### config.mk
export PLATFORM = asap7
export DESIGN_NAME = mod_mul
export DESIGN_NICKNAME = d
export VERILOG_FILES = /design/src/rtl/mod_mul.sv
export SDC_FILE = /design/constraint.sdc
export NUM_CORES = 1
export LEC_CHECK = 0
export BUFFER_PORTS_ARGS = -buffer_cell BUFx2_ASAP7_75t_R
export CAP_MARGIN = 20
export CORE_ASPECT_RATIO = 1.4
export CORE_MARGIN = 1
export CORE_UTILIZATION = 63
export CORNER = TC
export DETAILED_ROUTE_END_ITERATION = 6
export PLACE_DENSITY_LB_ADDON = 0.2
export SYNTH_ARGS = -nofsm -noshare
export SYNTH_HDL_FRONTEND = slang
export SYNTH_SLANG_ARGS = --single-unit
### constraint.sdc
# times in ps, capacitances in fF
create_clock -name clk -period 2770 [get_ports clk]
set_input_delay 692.5 -clock clk [delete_from_list [all_inputs] [get_ports clk]]
set_output_delay 692.5 -clock clk [all_outputs]
set_load 2 [all_outputs]
### src/rtl/mod_mul.sv
// Sequential modular multiplier: outC = (a * b) mod p, MSB-first shift-add-reduce, one bit of b per clock.
// Optional macro MOD_MUL_DONE_PULSE_EN adds a one-cycle 'done' output pulse on every published result.
module mod_mul #(
  parameter int WIDTH = 32
) (
  input  logic             clk,
  input  logic             rst_n,
  input  logic             opselect,
  input  logic [WIDTH-1:0] a,
  input  logic [WIDTH-1:0] b,
  input  logic [WIDTH-1:0] p,
  output logic [WIDTH-1:0] outC,
  output logic             rdy,
`ifdef MOD_MUL_DONE_PULSE_EN
  output logic             err,
  output logic             done
`else
  output logic             err
`endif
);

  localparam int CW = (WIDTH > 2) ? $clog2(WIDTH) : 1;
  localparam int EW = WIDTH + 2;

  typedef enum logic {
    IDLE = 1'b0,
    RUN  = 1'b1
  } state_t;

  state_t           stateReg, stateNext;
  logic [WIDTH-1:0] aReg, aNext;
  logic [WIDTH-1:0] bReg, bNext;
  logic [WIDTH-1:0] pReg, pNext;
  logic [WIDTH-1:0] accReg, accNext;
  logic [CW-1:0]    cntReg, cntNext;
  logic [WIDTH-1:0] outCReg, outCNext;
  logic             errReg, errNext;
`ifdef MOD_MUL_DONE_PULSE_EN
  logic             doneReg, doneNext;
`endif

  logic             bBit;
  logic [WIDTH-1:0] addend;
  logic [EW-1:0]    pEx;
  logic [EW-1:0]    tSum;
  logic [EW-1:0]    tRed1;
  logic [WIDTH-1:0] tRed2;
  logic             startLegal;

  // Current multiplier bit gates the multiplicand into the accumulator step.
  assign bBit = bReg[cntReg];

  generate
    for (genvar gi = 0; gi < WIDTH; gi++) begin : gen_addend
      assign addend[gi] = aReg[gi] & bBit;
    end
  endgenerate

  // Two extra bits hold 2R + a (< 3p) even when p is close to 2^WIDTH.
  assign pEx   = {2'b00, pReg};
  assign tSum  = {1'b0, accReg, 1'b0} + {2'b00, addend};
  assign tRed1 = (tSum >= pEx) ? (tSum - pEx) : tSum;
  assign tRed2 = WIDTH'((tRed1 >= pEx) ? (tRed1 - pEx) : tRed1);

  assign startLegal = (p >= WIDTH'(2)) && (a < p);

  always_ff @(posedge clk or negedge rst_n) begin
    if (!rst_n) begin
      stateReg <= IDLE;
      aReg     <= '0;
      bReg     <= '0;
      pReg     <= '0;
      accReg   <= '0;
      cntReg   <= '0;
      outCReg  <= '0;
      errReg   <= 1'b0;
`ifdef MOD_MUL_DONE_PULSE_EN
      doneReg  <= 1'b0;
`endif
    end else begin
      stateReg <= stateNext;
      aReg     <= aNext;
      bReg     <= bNext;
      pReg     <= pNext;
      accReg   <= accNext;
      cntReg   <= cntNext;
      outCReg  <= outCNext;
      errReg   <= errNext;
`ifdef MOD_MUL_DONE_PULSE_EN
      doneReg  <= doneNext;
`endif
    end
  end

  always_comb begin
    stateNext = stateReg;
    aNext     = aReg;
    bNext     = bReg;
    pNext     = pReg;
    accNext   = accReg;
    cntNext   = cntReg;
    outCNext  = outCReg;
    errNext   = errReg;
`ifdef MOD_MUL_DONE_PULSE_EN
    doneNext  = 1'b0;
`endif
    unique case (stateReg)
      IDLE: begin
        if (opselect) begin
          if (!startLegal) begin
            // Rejected start publishes a zero result and stays idle.
            outCNext = '0;
            errNext  = 1'b1;
`ifdef MOD_MUL_DONE_PULSE_EN
            doneNext = 1'b1;
`endif
          end else begin
            aNext     = a;
            bNext     = b;
            pNext     = p;
            accNext   = '0;
            cntNext   = CW'(WIDTH - 1);
            errNext   = 1'b0;
            stateNext = RUN;
          end
        end
      end
      RUN: begin
        accNext = tRed2;
        if (cntReg == '0) begin
          outCNext  = tRed2;
          stateNext = IDLE;
`ifdef MOD_MUL_DONE_PULSE_EN
          doneNext  = 1'b1;
`endif
        end else begin
          cntNext = cntReg - 1'b1;
        end
      end
      default: stateNext = IDLE;
    endcase
  end

  assign outC = outCReg;
  assign rdy  = (stateReg == IDLE);
  assign err  = errReg;
`ifdef MOD_MUL_DONE_PULSE_EN
  assign done = doneReg;
`endif

endmodule

# Word level (Yosys, flattened, before mapping)
# Index checks and enable logic that the tools add are counted.
# word_totals
regBits	167
inputBits	99
# classes
bitwise_logic	33
order_cmp	5
mux	20
reduce_logical	7
add_sub_neg	4
n_eq_ne	5
# ops
op	n
2-to-1 mux 32 bit	6
one-hot mux 32 bit (2 select lines)	2
>= comparator 34 x 32 -> 1 bit	2
adder 33 x 32 -> 34 bit	1
2-to-1 mux 34 bit	1
subtractor 34 x 32 -> 34 bit	1
AND 1 bit	32
>= comparator 32 x 2 -> 1 bit (second input constant)	1
< comparator 32 bit	1
subtractor 32 bit	1
2-to-1 mux 5 bit	3
one-hot mux 5 bit (2 select lines)	1
AND reduction 3 bit	3
< comparator 5 x 6 -> 1 bit (second input constant)	1
inequality test 2 bit (second input constant)	3
binary-select mux 1 bit (select 5 bit)	1
logical NOT 5 bit	1
2-to-1 mux 1 bit	5
subtractor 5 x 1 -> 5 bit (second input constant)	1
inequality test 2 x 1 -> 1 bit (second input constant)	2
AND reduction 2 bit	2
one-hot mux 1 bit (2 select lines)	1
logical AND 1 bit	1
NOT 1 bit	1

# Depth between registers and ports, before layout
# Gate-level depths: netlist of the first run.
# logic_depth
word_depth	10
ltp_mapped	44

# Worst setup path before layout of the first run
# Ideal clock, no wire load.
# synth_timing
kind	input to register
start	input a[0]
end	register pReg[15]
arrival_ps	1347.4
required_time_ps	2761.5
path_slack_ps	1414.1
setup_time_ps	8.5
path_stages	26
cell_sequence	INVx1 -> NAND2x1 -> MAJx2 -> MAJx2 -> MAJx2 -> MAJx2 -> MAJx2 -> MAJx2 -> MAJx2 -> MAJx2 -> MAJx2 -> MAJx2 -> MAJx2 -> MAJx2 -> OA21x2 -> OA21x2 -> OA21x2 -> OR2x2 -> AO221x1 -> AO21x1 -> INVx1 -> AND2x2 -> BUFx2 -> BUFx2 -> NOR2x1 -> AO21x1
# synth_between
elab_chain_cells	3
# synth_rtl
element	line_no	rtl
start: declaration	9	input logic [WIDTH-1:0] a,
< comparator 32 bit	65	assign startLegal = (p >= WIDTH'(2)) && (a < p);
logical AND 1 bit	65	
AND reduction 3 bit (no source line)	-	
end signal: assignment	84	pReg <= pNext;
end: declaration	33	logic [WIDTH-1:0] pReg, pNext;
# Every way passes these cells.
# A chain may end at the register's enable or synchronous reset.

# Worst setup path in the final report of the first run
# layout_timing
start	register cntReg[0]
end	register accReg[26]
# layout_between
elab_chain_cells	9
elab_cells_between_ends	42
classes_between	add/sub: 3; order compare: 2; mux: 5; bitwise: 32
# layout_rtl
element	line_no	rtl
start: declaration	35	logic [CW-1:0] cntReg, cntNext;
start signal: assignment	86	cntReg <= cntNext;
binary-select mux 1 bit (select 5 bit) *	51	assign bBit = bReg[cntReg];
2-to-1 mux 1 bit (implied by the code) *	51	
AND 1 bit	55	assign addend[gi] = aReg[gi] & bBit;
adder 33 x 32 -> 34 bit *	61	assign tSum = {1'b0, accReg, 1'b0} + {2'b00, addend};
subtractor 34 x 32 -> 34 bit or >= comparator 34 x 32 -> 1 bit (tied branches)	62	assign tRed1 = (tSum >= pEx) ? (tSum - pEx) : tSum;
2-to-1 mux 34 bit *	62	
subtractor 32 bit or >= comparator 34 x 32 -> 1 bit (tied branches)	63	assign tRed2 = WIDTH'((tRed1 >= pEx) ? (tRed1 - pEx) : tRed1);
2-to-1 mux 32 bit *	63	
one-hot mux 32 bit (2 select lines) *	107	unique case (stateReg)
end signal: assignment	85	accReg <= accNext;
end: declaration	34	logic [WIDTH-1:0] accReg, accNext;
# Every way passes the cells marked *; elsewhere a longest branch is shown, timed or not. The select of a mux whose other input is x is not followed.

==> results.md, run 1 <==
- Antenna-violating nets left: 0
- Slew at the pin closest to its max-slew limit: 244 ps
- Fin crit period: 1589 ps
- Hpwl dp: 5710 um
- Crit start category: register
- R2R Path Start: cntReg[0]
- Rel. slew slack: 0.237
- Slowest cell on crit path: DFFASRHQNx1
- Die area: 532 um2
- Bufs on Longest Clock Path: 2
- Mapped Area: 279 um2
- DRC violations left: 0
- Buffer count from post-CTS setup fixing: 0
- Data required, critical path: 2843 ps
- Total GRT Usage: 0.158
- Yosys reg bits: 167
- Most frequent CP cell: FAx1
- Sequential Area: 63.3 um2
- Synthesized netlist cell count: 2189
- M4 wire len: 982 um
- Iteration-0 DRC Markers: 655
- R2R cell count: 34
- Critical path launch point: cntReg[0]
- Antenna fix cells: 0
- Port bufs: 132
- Area used by multi-input combinational logic: 197 um2
- RD Place Congestion: 0.664
- FFs w/ async S/R, synth: 1.00
- CP endpoint kind: register
- Post_cts resized: 0
- Core Box Area: 435 um2
- CTS Sinks: 167
- Vias in the first global route: 19800
- CP endpoint: accReg[26]
- H-tree depth: 4
- Final Net Count: 2506
- Total grt overflow: 0
- Arrival time worst endpoint: 1662 ps
- M2 WL: 2290 um
- Final Skew: 9.14 ps
- Sequential fraction of the synthesis area: 0.227
- Hold-fix buffers, CTS: 0
- Largest net degree at the start of global routing: 76
- Fmax: 629 MHz
- CP delay by family, top: compound AO/OA/AOI/OAI gates
- R2R setup slack: 1181 ps
- CTS tree: done
- Row cnt: 91
- WP buf/inv: 3
- Critical path depth in cells: 34
- Max-cap viol count: 0
- Initial Utilization: 0.641
- Die width: 19.8 um
- Hold WC Path Type: reg2reg
- Outcome: complete, no violations
- Clock root buffer: BUFx8
- Vias/cell: 8.65
- Layout area overhead: 7.63%
- Fin. max-slew vios: 0
- WL per Instance: 2.73 um
- Critical R2R Capture: accReg[26]
- WL M3: 3620 um
- Final period util: 0.574
- CP peak stage delay: 139 ps
- First-pass GRT wire length: 10600 um
- Synth warnings: 1
- Average size of a mapped cell: 0.127 um2
- Clk Latency, worst-skew pair: 84 ps
- Main synth FF type: DFFASRHQNx1
- Fillers: 2393
- Worst-path fanout max: 33
- Kind of critical path: reg2reg
- Num CTS Buffers: 17
- Die Ht: 26.9 um
- Distinct cell type count after synthesis: 53
- RSZ-0062 raised after global routing: no
- Final Hold Vio Count: 0
- Setup TNS: 0 ps
- I/O pin cnt: 133
- 1st-pass router iterations: 6
- Count of final setup violators: 0
- Reg clk slew, reported paths: 14 ps
- WL final: 7090 um
- Share of cells above drive strength 1: 0.354
- Total number of vias: 22500
==> cells in the mapped netlist, drive strengths merged (13+ instances only) <==
cell,number,share of area
OA31,34,0.027
BUF,118,0.035
OR2,53,0.017
NAND2,82,0.026
OR4,51,0.019
OAI21,35,0.015
AO31,53,0.044
AND4,58,0.021
NOR2,117,0.037
AND3,151,0.047
AO21,231,0.072
AOI211,21,0.013
AO22,21,0.010
OAI22,21,0.011
OA21,79,0.029
INV,210,0.033
AND2,136,0.043
NAND3,13,0.0075
MAJ,74,0.035
DFFASRHQN,167,0.23
XNOR2,107,0.062
AO32,28,0.012
OA211,55,0.023
AOI21,32,0.013
AO211,16,0.013
AO221,31,0.016
XOR2,46,0.027
OR3,78,0.025
==> cells in the final DEF (no fill, tap or decap), drive strengths merged, types with 28 or more instances in the layout <==
| cell type | n |
|---|---|
| OA31 | 34 |
| AO221 | 31 |
| AO21 | 231 |
| OR2 | 53 |
| AND4 | 58 |
| OAI21 | 35 |
| AO32 | 28 |
| AND2 | 136 |
| BUF | 167 |
| NOR2 | 117 |
| AOI21 | 32 |
| DFFASRHQN | 167 |
| MAJ | 74 |
| OA21 | 79 |
| NAND2 | 82 |
| XOR2 | 46 |
| XNOR2 | 107 |
| INV | 219 |
| AND3 | 151 |
| OA211 | 55 |
| OR4 | 51 |
| TIEHI | 167 |
| AO31 | 53 |
| OR3 | 78 |
==> kinds of logic (layout without fill, tap and decap cells) <==
family	count (synthesis)	in the layout	share of synthesized area
other	1	167	0.000157
XOR/XNOR	153	153	0.0884
AND/OR/NAND/NOR	766	766	0.255
adder cells (fa/ha/maj)	79	79	0.0385
flip-flops	167	167	0.227
AO/OA/AOI/OAI	695	695	0.322
buffers and inverters	328	388	0.0685
==> routing by layer <==
layer / vias to the layer above / GRT usage
M1: 8175 / -
M3: 1877 / 0.335
M2: 12200 / 0.348
M4: 170 / 0.0490
M5: 4 / 0.0364
M6: 0 / 0
M7: - / 0
==> layout make-up <==
type                    instances  area share
multi-input cells            1693       0.655
flip-flops and latches        167       0.211
repair buffers                146      0.0366
inverters                     210      0.0307
tie cells                     167      0.0243
clock buffers                  21      0.0202
well taps                     182      0.0177
clock inverters                11     0.00491
==> worst min path at each step <==
| stage | to | cells past startpoint | slack (ps) | startpoint |
|---|---|---|---|---|
| after floorplan | outC[10] | 1 | 55 | outC[10] |
| after CTS | outC[6] | 1 | 57 | outC[6] |
| after detailed placement | outC[6] | 1 | 57 | outC[6] |
| final | outC[6] | 1 | 56 | outC[6] |
| after global placement | outC[10] | 1 | 57 | outC[10] |
| after global routing | outC[6] | 1 | 58 | outC[6] |
==> stage by stage <==
stage | setup WS, ps | cells | hold WS (ps) | cell area [um2] | util
global placement | 1228 | 2565 | 56.5 | 293 | 0.672
global route | 1132 | 2597 | 57.5 | 300 | 0.690
detailed placement | 1203 | 2565 | 57.0 | 293 | 0.672
finish | 1181 | 2597 | 55.8 | 300 | 0.690
floorplan | 1414 | 2355 | 54.8 | 286 | -
CTS | 1199 | 2597 | 56.6 | 300 | 0.690
==> state kept, by name, indices dropped and copies added, names as in the netlist <==
| signal | flops |
|---|---|
| err | 1 |
| aReg | 32 |
| stateReg | 1 |
| bReg | 32 |
| cntReg | 5 |
| outC | 32 |
| accReg | 32 |
| pReg | 32 |
Power of run 1 is not shown: default switching activity piles up to over one toggle a cycle in this logic, so the estimate is an artifact.
==> inputs of run 2 (changes only) <==
CORE_UTILIZATION = 57   (was 63)
clock period = 1460 ps   (was 2770 ps; I/O delays follow)
==> run 2 against run 1 <==
Net effect:
- global-route usage fell by 0.95 points
- non-clock buffer count rose by 11
- via count is 0.67% lower
- cell count up 0.81%
==> results.md, run 2 (synthesized netlist as in run 1, its figures left out) <==
- Antenna-violating nets left: 0 (unchanged)
- RD Place Congestion: 0.658 (-0.81%)
- Kind of critical path: reg2reg
- WP buf/inv: 5 (+2)
- Max-cap viol count: 0 (unchanged)
- I/O pin cnt: 133 (unchanged)
- Reg clk slew, reported paths: 14 ps (about the same)
- Row cnt: 96 (+5.5%)
- Slowest cell on crit path: DFFASRHQNx1
- WL per Instance: 2.78 um (+2.0%)
- Final Skew: 7.20 ps (-1.95 ps)
- Port bufs: 132 (unchanged)
- Final Hold Vio Count: 0 (unchanged)
- Hpwl dp: 5950 um (+4.1%)
- Grt M4 use: 0.0342 (-0.0148)
- Cell Count Post-Placement: 2586 (+0.82%)
- Worst-path fanout max: 62 (+88%)
- Vias in the first global route: 19700 (-0.67%)
- Share of cells above drive strength 1: 0.357 (+0.00293)
- Count of final setup violators: 0 (unchanged)
- GR peak layer: M2
- M3 Use GR: 0.325 (-0.00995)
- Num CTS Buffers: 17 (unchanged)
- Hold WC Path Type: reg2reg
- Total grt overflow: 0 (unchanged)
- Crit start category: register
- Clk Latency, worst-skew pair: 82 ps (about the same)
- Most frequent CP cell: BUFx3
- 1st-pass router iterations: 4 (-2)
- Iteration-0 DRC Markers: 652 (-0.46%)
- Hold-fix buffers, CTS: 0 (unchanged)
- DRC violations left: 0 (unchanged)
- Fin. max-slew vios: 0 (unchanged)
- Buffer count from post-CTS setup fixing: 0 (unchanged)
- Largest net degree at the start of global routing: 78 (+2.6%)
- Die area: 583 um2 (+9.6%)
- Fmax: 706 MHz (+12%)
- Rel. slew slack: 0.249 (+0.0121)
- Antenna fix cells: 0 (unchanged)
- Data required, critical path: 1521 ps (-1321 ps)
- RSZ-0062 raised after global routing: no
- H-tree depth: 4 (unchanged)
- Initial Utilization: 0.578 (-0.0633)
- WL final: 7290 um (+2.8%)
- Total GRT Usage: 0.149 (-0.00951)
- First-pass GRT wire length: 10900 um (+2.6%)
- CTS tree: done
- Total number of vias: 22300 (-0.67%)
- CP delay by family, top: compound AO/OA/AOI/OAI gates
- Arrival time worst endpoint: 1479 ps (-184 ps)
- Die Ht: 28.2 um (+4.8%)
- Outcome: complete, no violations
- Setup TNS: 0 ps (unchanged)
- Layout area overhead: 8.13%
- Slew at the pin closest to its max-slew limit: 240 ps (-3.88 ps)
- Clock root buffer: BUFx8
- Bufs on Longest Clock Path: 2 (unchanged)
- CP peak stage delay: 113 ps (-26 ps)
- Post_cts resized: 0 (unchanged)
- Fillers: 2640 (+10%)
- Final period util: 0.971 (+0.397)
- R2R setup slack: 43 ps (-1138 ps)
- Final Net Count: 2517 (+0.44%)
- Most frequent cells in the layout: AO21x1, INVx1, DFFASRHQNx1, TIEHIx1, AND3x1
- Post-Layout Cell Count: 2618 (+0.81%)
- CTS Sinks: 167 (unchanged)
- Fin crit period: 1417 ps (-172 ps)
- Die width: 20.7 um (+4.6%)
- Commonest non-fill, non-tap cell in the layout: AO21x1
- Core Box Area: 483 um2 (+11%)
- Vias/cell: 8.53 (-1.5%)
- CP endpoint kind: register
- GR Util M2: 0.326 (-0.0220)
run 2: changes by cell type in the layout (fill, tap and decap cells not counted), sizes merged:
cell / before / now
CKINVDC: 2 / 1
INV: 219 / 216
BUF: 167 / 182
run 2: path summary, 6_finish.rpt:
kind / start / endpoint / cells after the start
max: cntReg[0] / accReg[28] / 30
min: outC[16] / outC[16] / 1
max reg2reg: cntReg[0] / accReg[28] / 30
min reg2reg: outC[16] / outC[16] / 1
max in group asynchronous: rst_n / outC[27] / 2
min in group asynchronous: rst_n / err / 1
run 2: cell type report:
cell class / count / area, um2 / share of cell area
Inverter: 210 / 9.23 / 0.0306
Tap cell: 192 / 5.60 / 0.0186
Sequential cell: 167 / 63.3 / 0.210
Clock buffer: 25 / 6.69 / 0.0222
Tie cell: 167 / 7.30 / 0.0242
Multi-Input combinational cell: 1693 / 197 / 0.652
Clock inverter: 7 / 0.860 / 0.00285
Timing Repair Buffer: 157 / 12.1 / 0.0401
run 2: per-layer routing:
| layer | part of all wire | vias to the layer above | wire [um] |
|---|---|---|---|
| M1 | - | 8198 | - |
| M5 | 0.028 | 0 | 201 |
| M2 | 0.34 | 12400 | 2490 |
| M6 | 0 | 0 | 0 |
| M7 | 0 | - | 0 |
| M4 | 0.11 | 143 | 781 |
| M3 | 0.52 | 1553 | 3810 |
run 2: per-stage QoR:
stage	instance area (um2)	worst slack, ps	util	hold slack (ps)
CTS	302	64.9	0.625	56.7
floorplan	286	114	-	54.8
detailed placement	294	69.5	0.609	57.0
finish	302	42.8	0.625	56.0
global route	302	10.6	0.625	58.3
global placement	294	88.8	0.609	56.8
run 2: worst reg2reg max path: cells and delay by family, from the launching register on:
kind	cells	stage delay [ps]
xor+xnor	2	66
simple gates	10	483
buf+inv	5	269
compound gates	13	465
flops	1	113
Power of run 2 is left out for the same reason.
==> inputs of run 3 (changes only) <==
==> constraint.sdc (replaced) <==
# times in ps, capacitances in fF
create_clock -name clk -period 1460 [get_ports clk]
set_input_delay 219 -clock clk [delete_from_list [all_inputs] [get_ports clk]]
set_output_delay 219 -clock clk [all_outputs]
set_load 2 [all_outputs]
==> run 3 against run 2 <==
Net effect:
- first-iteration DRC count increased by 1.1%
- via count rose by 0.52%
- global-route usage is essentially flat
- critical path depth grew 3
- routed wire length increased by 0.64%
- flip-flop and latch count did not move
- hold slack got worse by 0.29 ps
- critical endpoint is now accReg[24]
- clock-buffer cell count is the same
- fmax fell by 0.84%
==> results.md, run 3 (synthesized netlist as in run 1, its figures left out) <==
- Share of cells above drive strength 1: 0.357 (about the same)
- Hold Crit Depth: 1 (unchanged)
- Largest net degree at the start of global routing: 77 (-1.3%)
- Count of final setup violators: 0 (unchanged)
- Hold path endpoint: outC[6]
- R2R setup slack: 31 ps (-12 ps)
- Max-cap viol count: 0 (unchanged)
- Antenna fix cells: 0 (unchanged)
- H-tree depth: 4 (unchanged)
- Data required, critical path: 1512 ps (-10 ps)
- Slowest cell on crit path: DFFASRHQNx1
- DRC violations left: 0 (unchanged)
- Rel. slew slack: 0.260 (+0.0109)
- Core Box Area: 483 um2 (unchanged)
- Port bufs: 132 (unchanged)
- Iteration-0 DRC Markers: 659 (+1.1%)
- Total GRT Usage: 0.149 (about the same)
- Final worst slack: 30.8 ps (-12.0 ps)
- Post_cts resized: 0 (unchanged)
- Critical R2R Capture: accReg[24]
- CTS tree: done
- Layout area overhead: 7.98%
- CTS Sinks: 167 (unchanged)
- RSZ-0062 raised after global routing: no
- Initial Utilization: 0.578 (unchanged)
- Hpwl dp: 5940 um (about the same)
- Hold Path Origin: outC[6]
- RD Place Congestion: 0.658 (about the same)
- Hold-fix buffers, CTS: 0 (unchanged)
- CP peak stage delay: 113 ps (about the same)
- Clock root buffer: BUFx8
- Hold WC Path Type: reg2reg
- WL final: 7330 um (+0.64%)
- Total number of vias: 22400 (+0.52%)
- WHS: 55.8 ps (-0.287 ps)
- R2R cell count: 33 (+10%)
- CP endpoint kind: register
- Antenna-violating nets left: 0 (unchanged)
- Crit start category: register
- I/O pin cnt: 133 (unchanged)
- Commonest non-fill, non-tap cell in the layout: AO21x1
- Bufs on Longest Clock Path: 2 (unchanged)
- Fin crit period: 1429 ps (+12.0 ps)
- Die area: 583 um2 (unchanged)
- Total grt overflow: 0 (unchanged)
- R2R Path Start: cntReg[0]
- Fin. max-slew vios: 0 (unchanged)
- Clk Latency, worst-skew pair: 85 ps (+3 ps)
- Row cnt: 96 (unchanged)
- Dpl ws: 60.6 ps (-8.93 ps)
- Final period util: 0.979 (+0.00822)
- Num CTS Buffers: 17 (unchanged)
- Final Skew: 10.4 ps (+3.23 ps)
- Setup TNS: 0 ps (unchanged)
- Final Hold Vio Count: 0 (unchanged)
- Most frequent CP cell: AND2x2
- 1st-pass router iterations: 6 (+2)
- Die Ht: 28.2 um (unchanged)
- WL per Instance: 2.80 um (+0.68%)
- Outcome: complete, no violations
- Vias/cell: 8.57 (+0.55%)
- Buffer count from post-CTS setup fixing: 0 (unchanged)
- Final Cell Area: 301 um2 (-0.14%)
- First-pass GRT wire length: 10900 um (about the same)
- Slew at the pin closest to its max-slew limit: 237 ps (-3.50 ps)
- Die width: 20.7 um (unchanged)
- Kind of critical path: reg2reg
- Final Net Count: 2516 (-0.040%)
- Reg clk slew, reported paths: 13 ps (about the same)
- Vias in the first global route: 19700 (+0.21%)
- Cell Area, Placed: 294 um2 (about the same)
- Most frequent cells in the layout: AO21x1, INVx1, DFFASRHQNx1, TIEHIx1, AND3x1
- Arrival time worst endpoint: 1481 ps (+2 ps)
- Fmax: 700 MHz (-0.84%)
- Worst-path fanout max: 62 (unchanged)
==> run 3: worst max path at each step <==
| stage | from | end | cells after the start |
|---|---|---|---|
| floorplan | cntReg[0] | outC[11] | 41 |
| global placement | cntReg[0] | accReg[28] | 37 |
| detailed placement | cntReg[0] | accReg[28] | 37 |
| CTS | cntReg[0] | accReg[29] | 37 |
| global route | cntReg[0] | accReg[29] | 37 |
| finish | cntReg[0] | accReg[24] | 33 |
==> run 3: final cells by class <==
| class | instances | area, um2 |
|---|---|---|
| clock inverter | 7 | 0.671 |
| tap | 192 | 5.60 |
| fill | 2731 | 182 |
| tie | 167 | 7.30 |
| multi-input combinational | 1693 | 197 |
| timing repair buffer | 156 | 11.9 |
| sequential | 167 | 63.3 |
| clock buffer | 25 | 6.62 |
| inverter | 210 | 9.23 |
==> run 3: through the flow <==
step           std cells   util
5_1_grt             2617  0.624
3_3_place_gp        2585  0.609
2_1_floorplan       2355      -
6_report            2617  0.624
3_5_place_dp        2585  0.609
4_1_cts             2617  0.624
==> run 3: layer usage <==
layer  vias up  wire [um]  GRT usage
M6           2          1          0
M5           4        247     0.0400
M4         165        762     0.0297
M2       12400       2480      0.323
M7           -          9    0.00162
M1        8194          -          -
M3        1716       3840      0.327
==> run 3: critical path: cells and delay by family (launching register included) <==
kind	cells	cell delay (ps)
AO/OA/AOI/OAI	16	539
AND/OR/NAND/NOR	10	403
buffers and inverters	4	201
flip-flops	1	113
XOR/XNOR	2	44
adder cells (fa/ha/maj)	1	30
Power of run 3 is left out for the same reason.
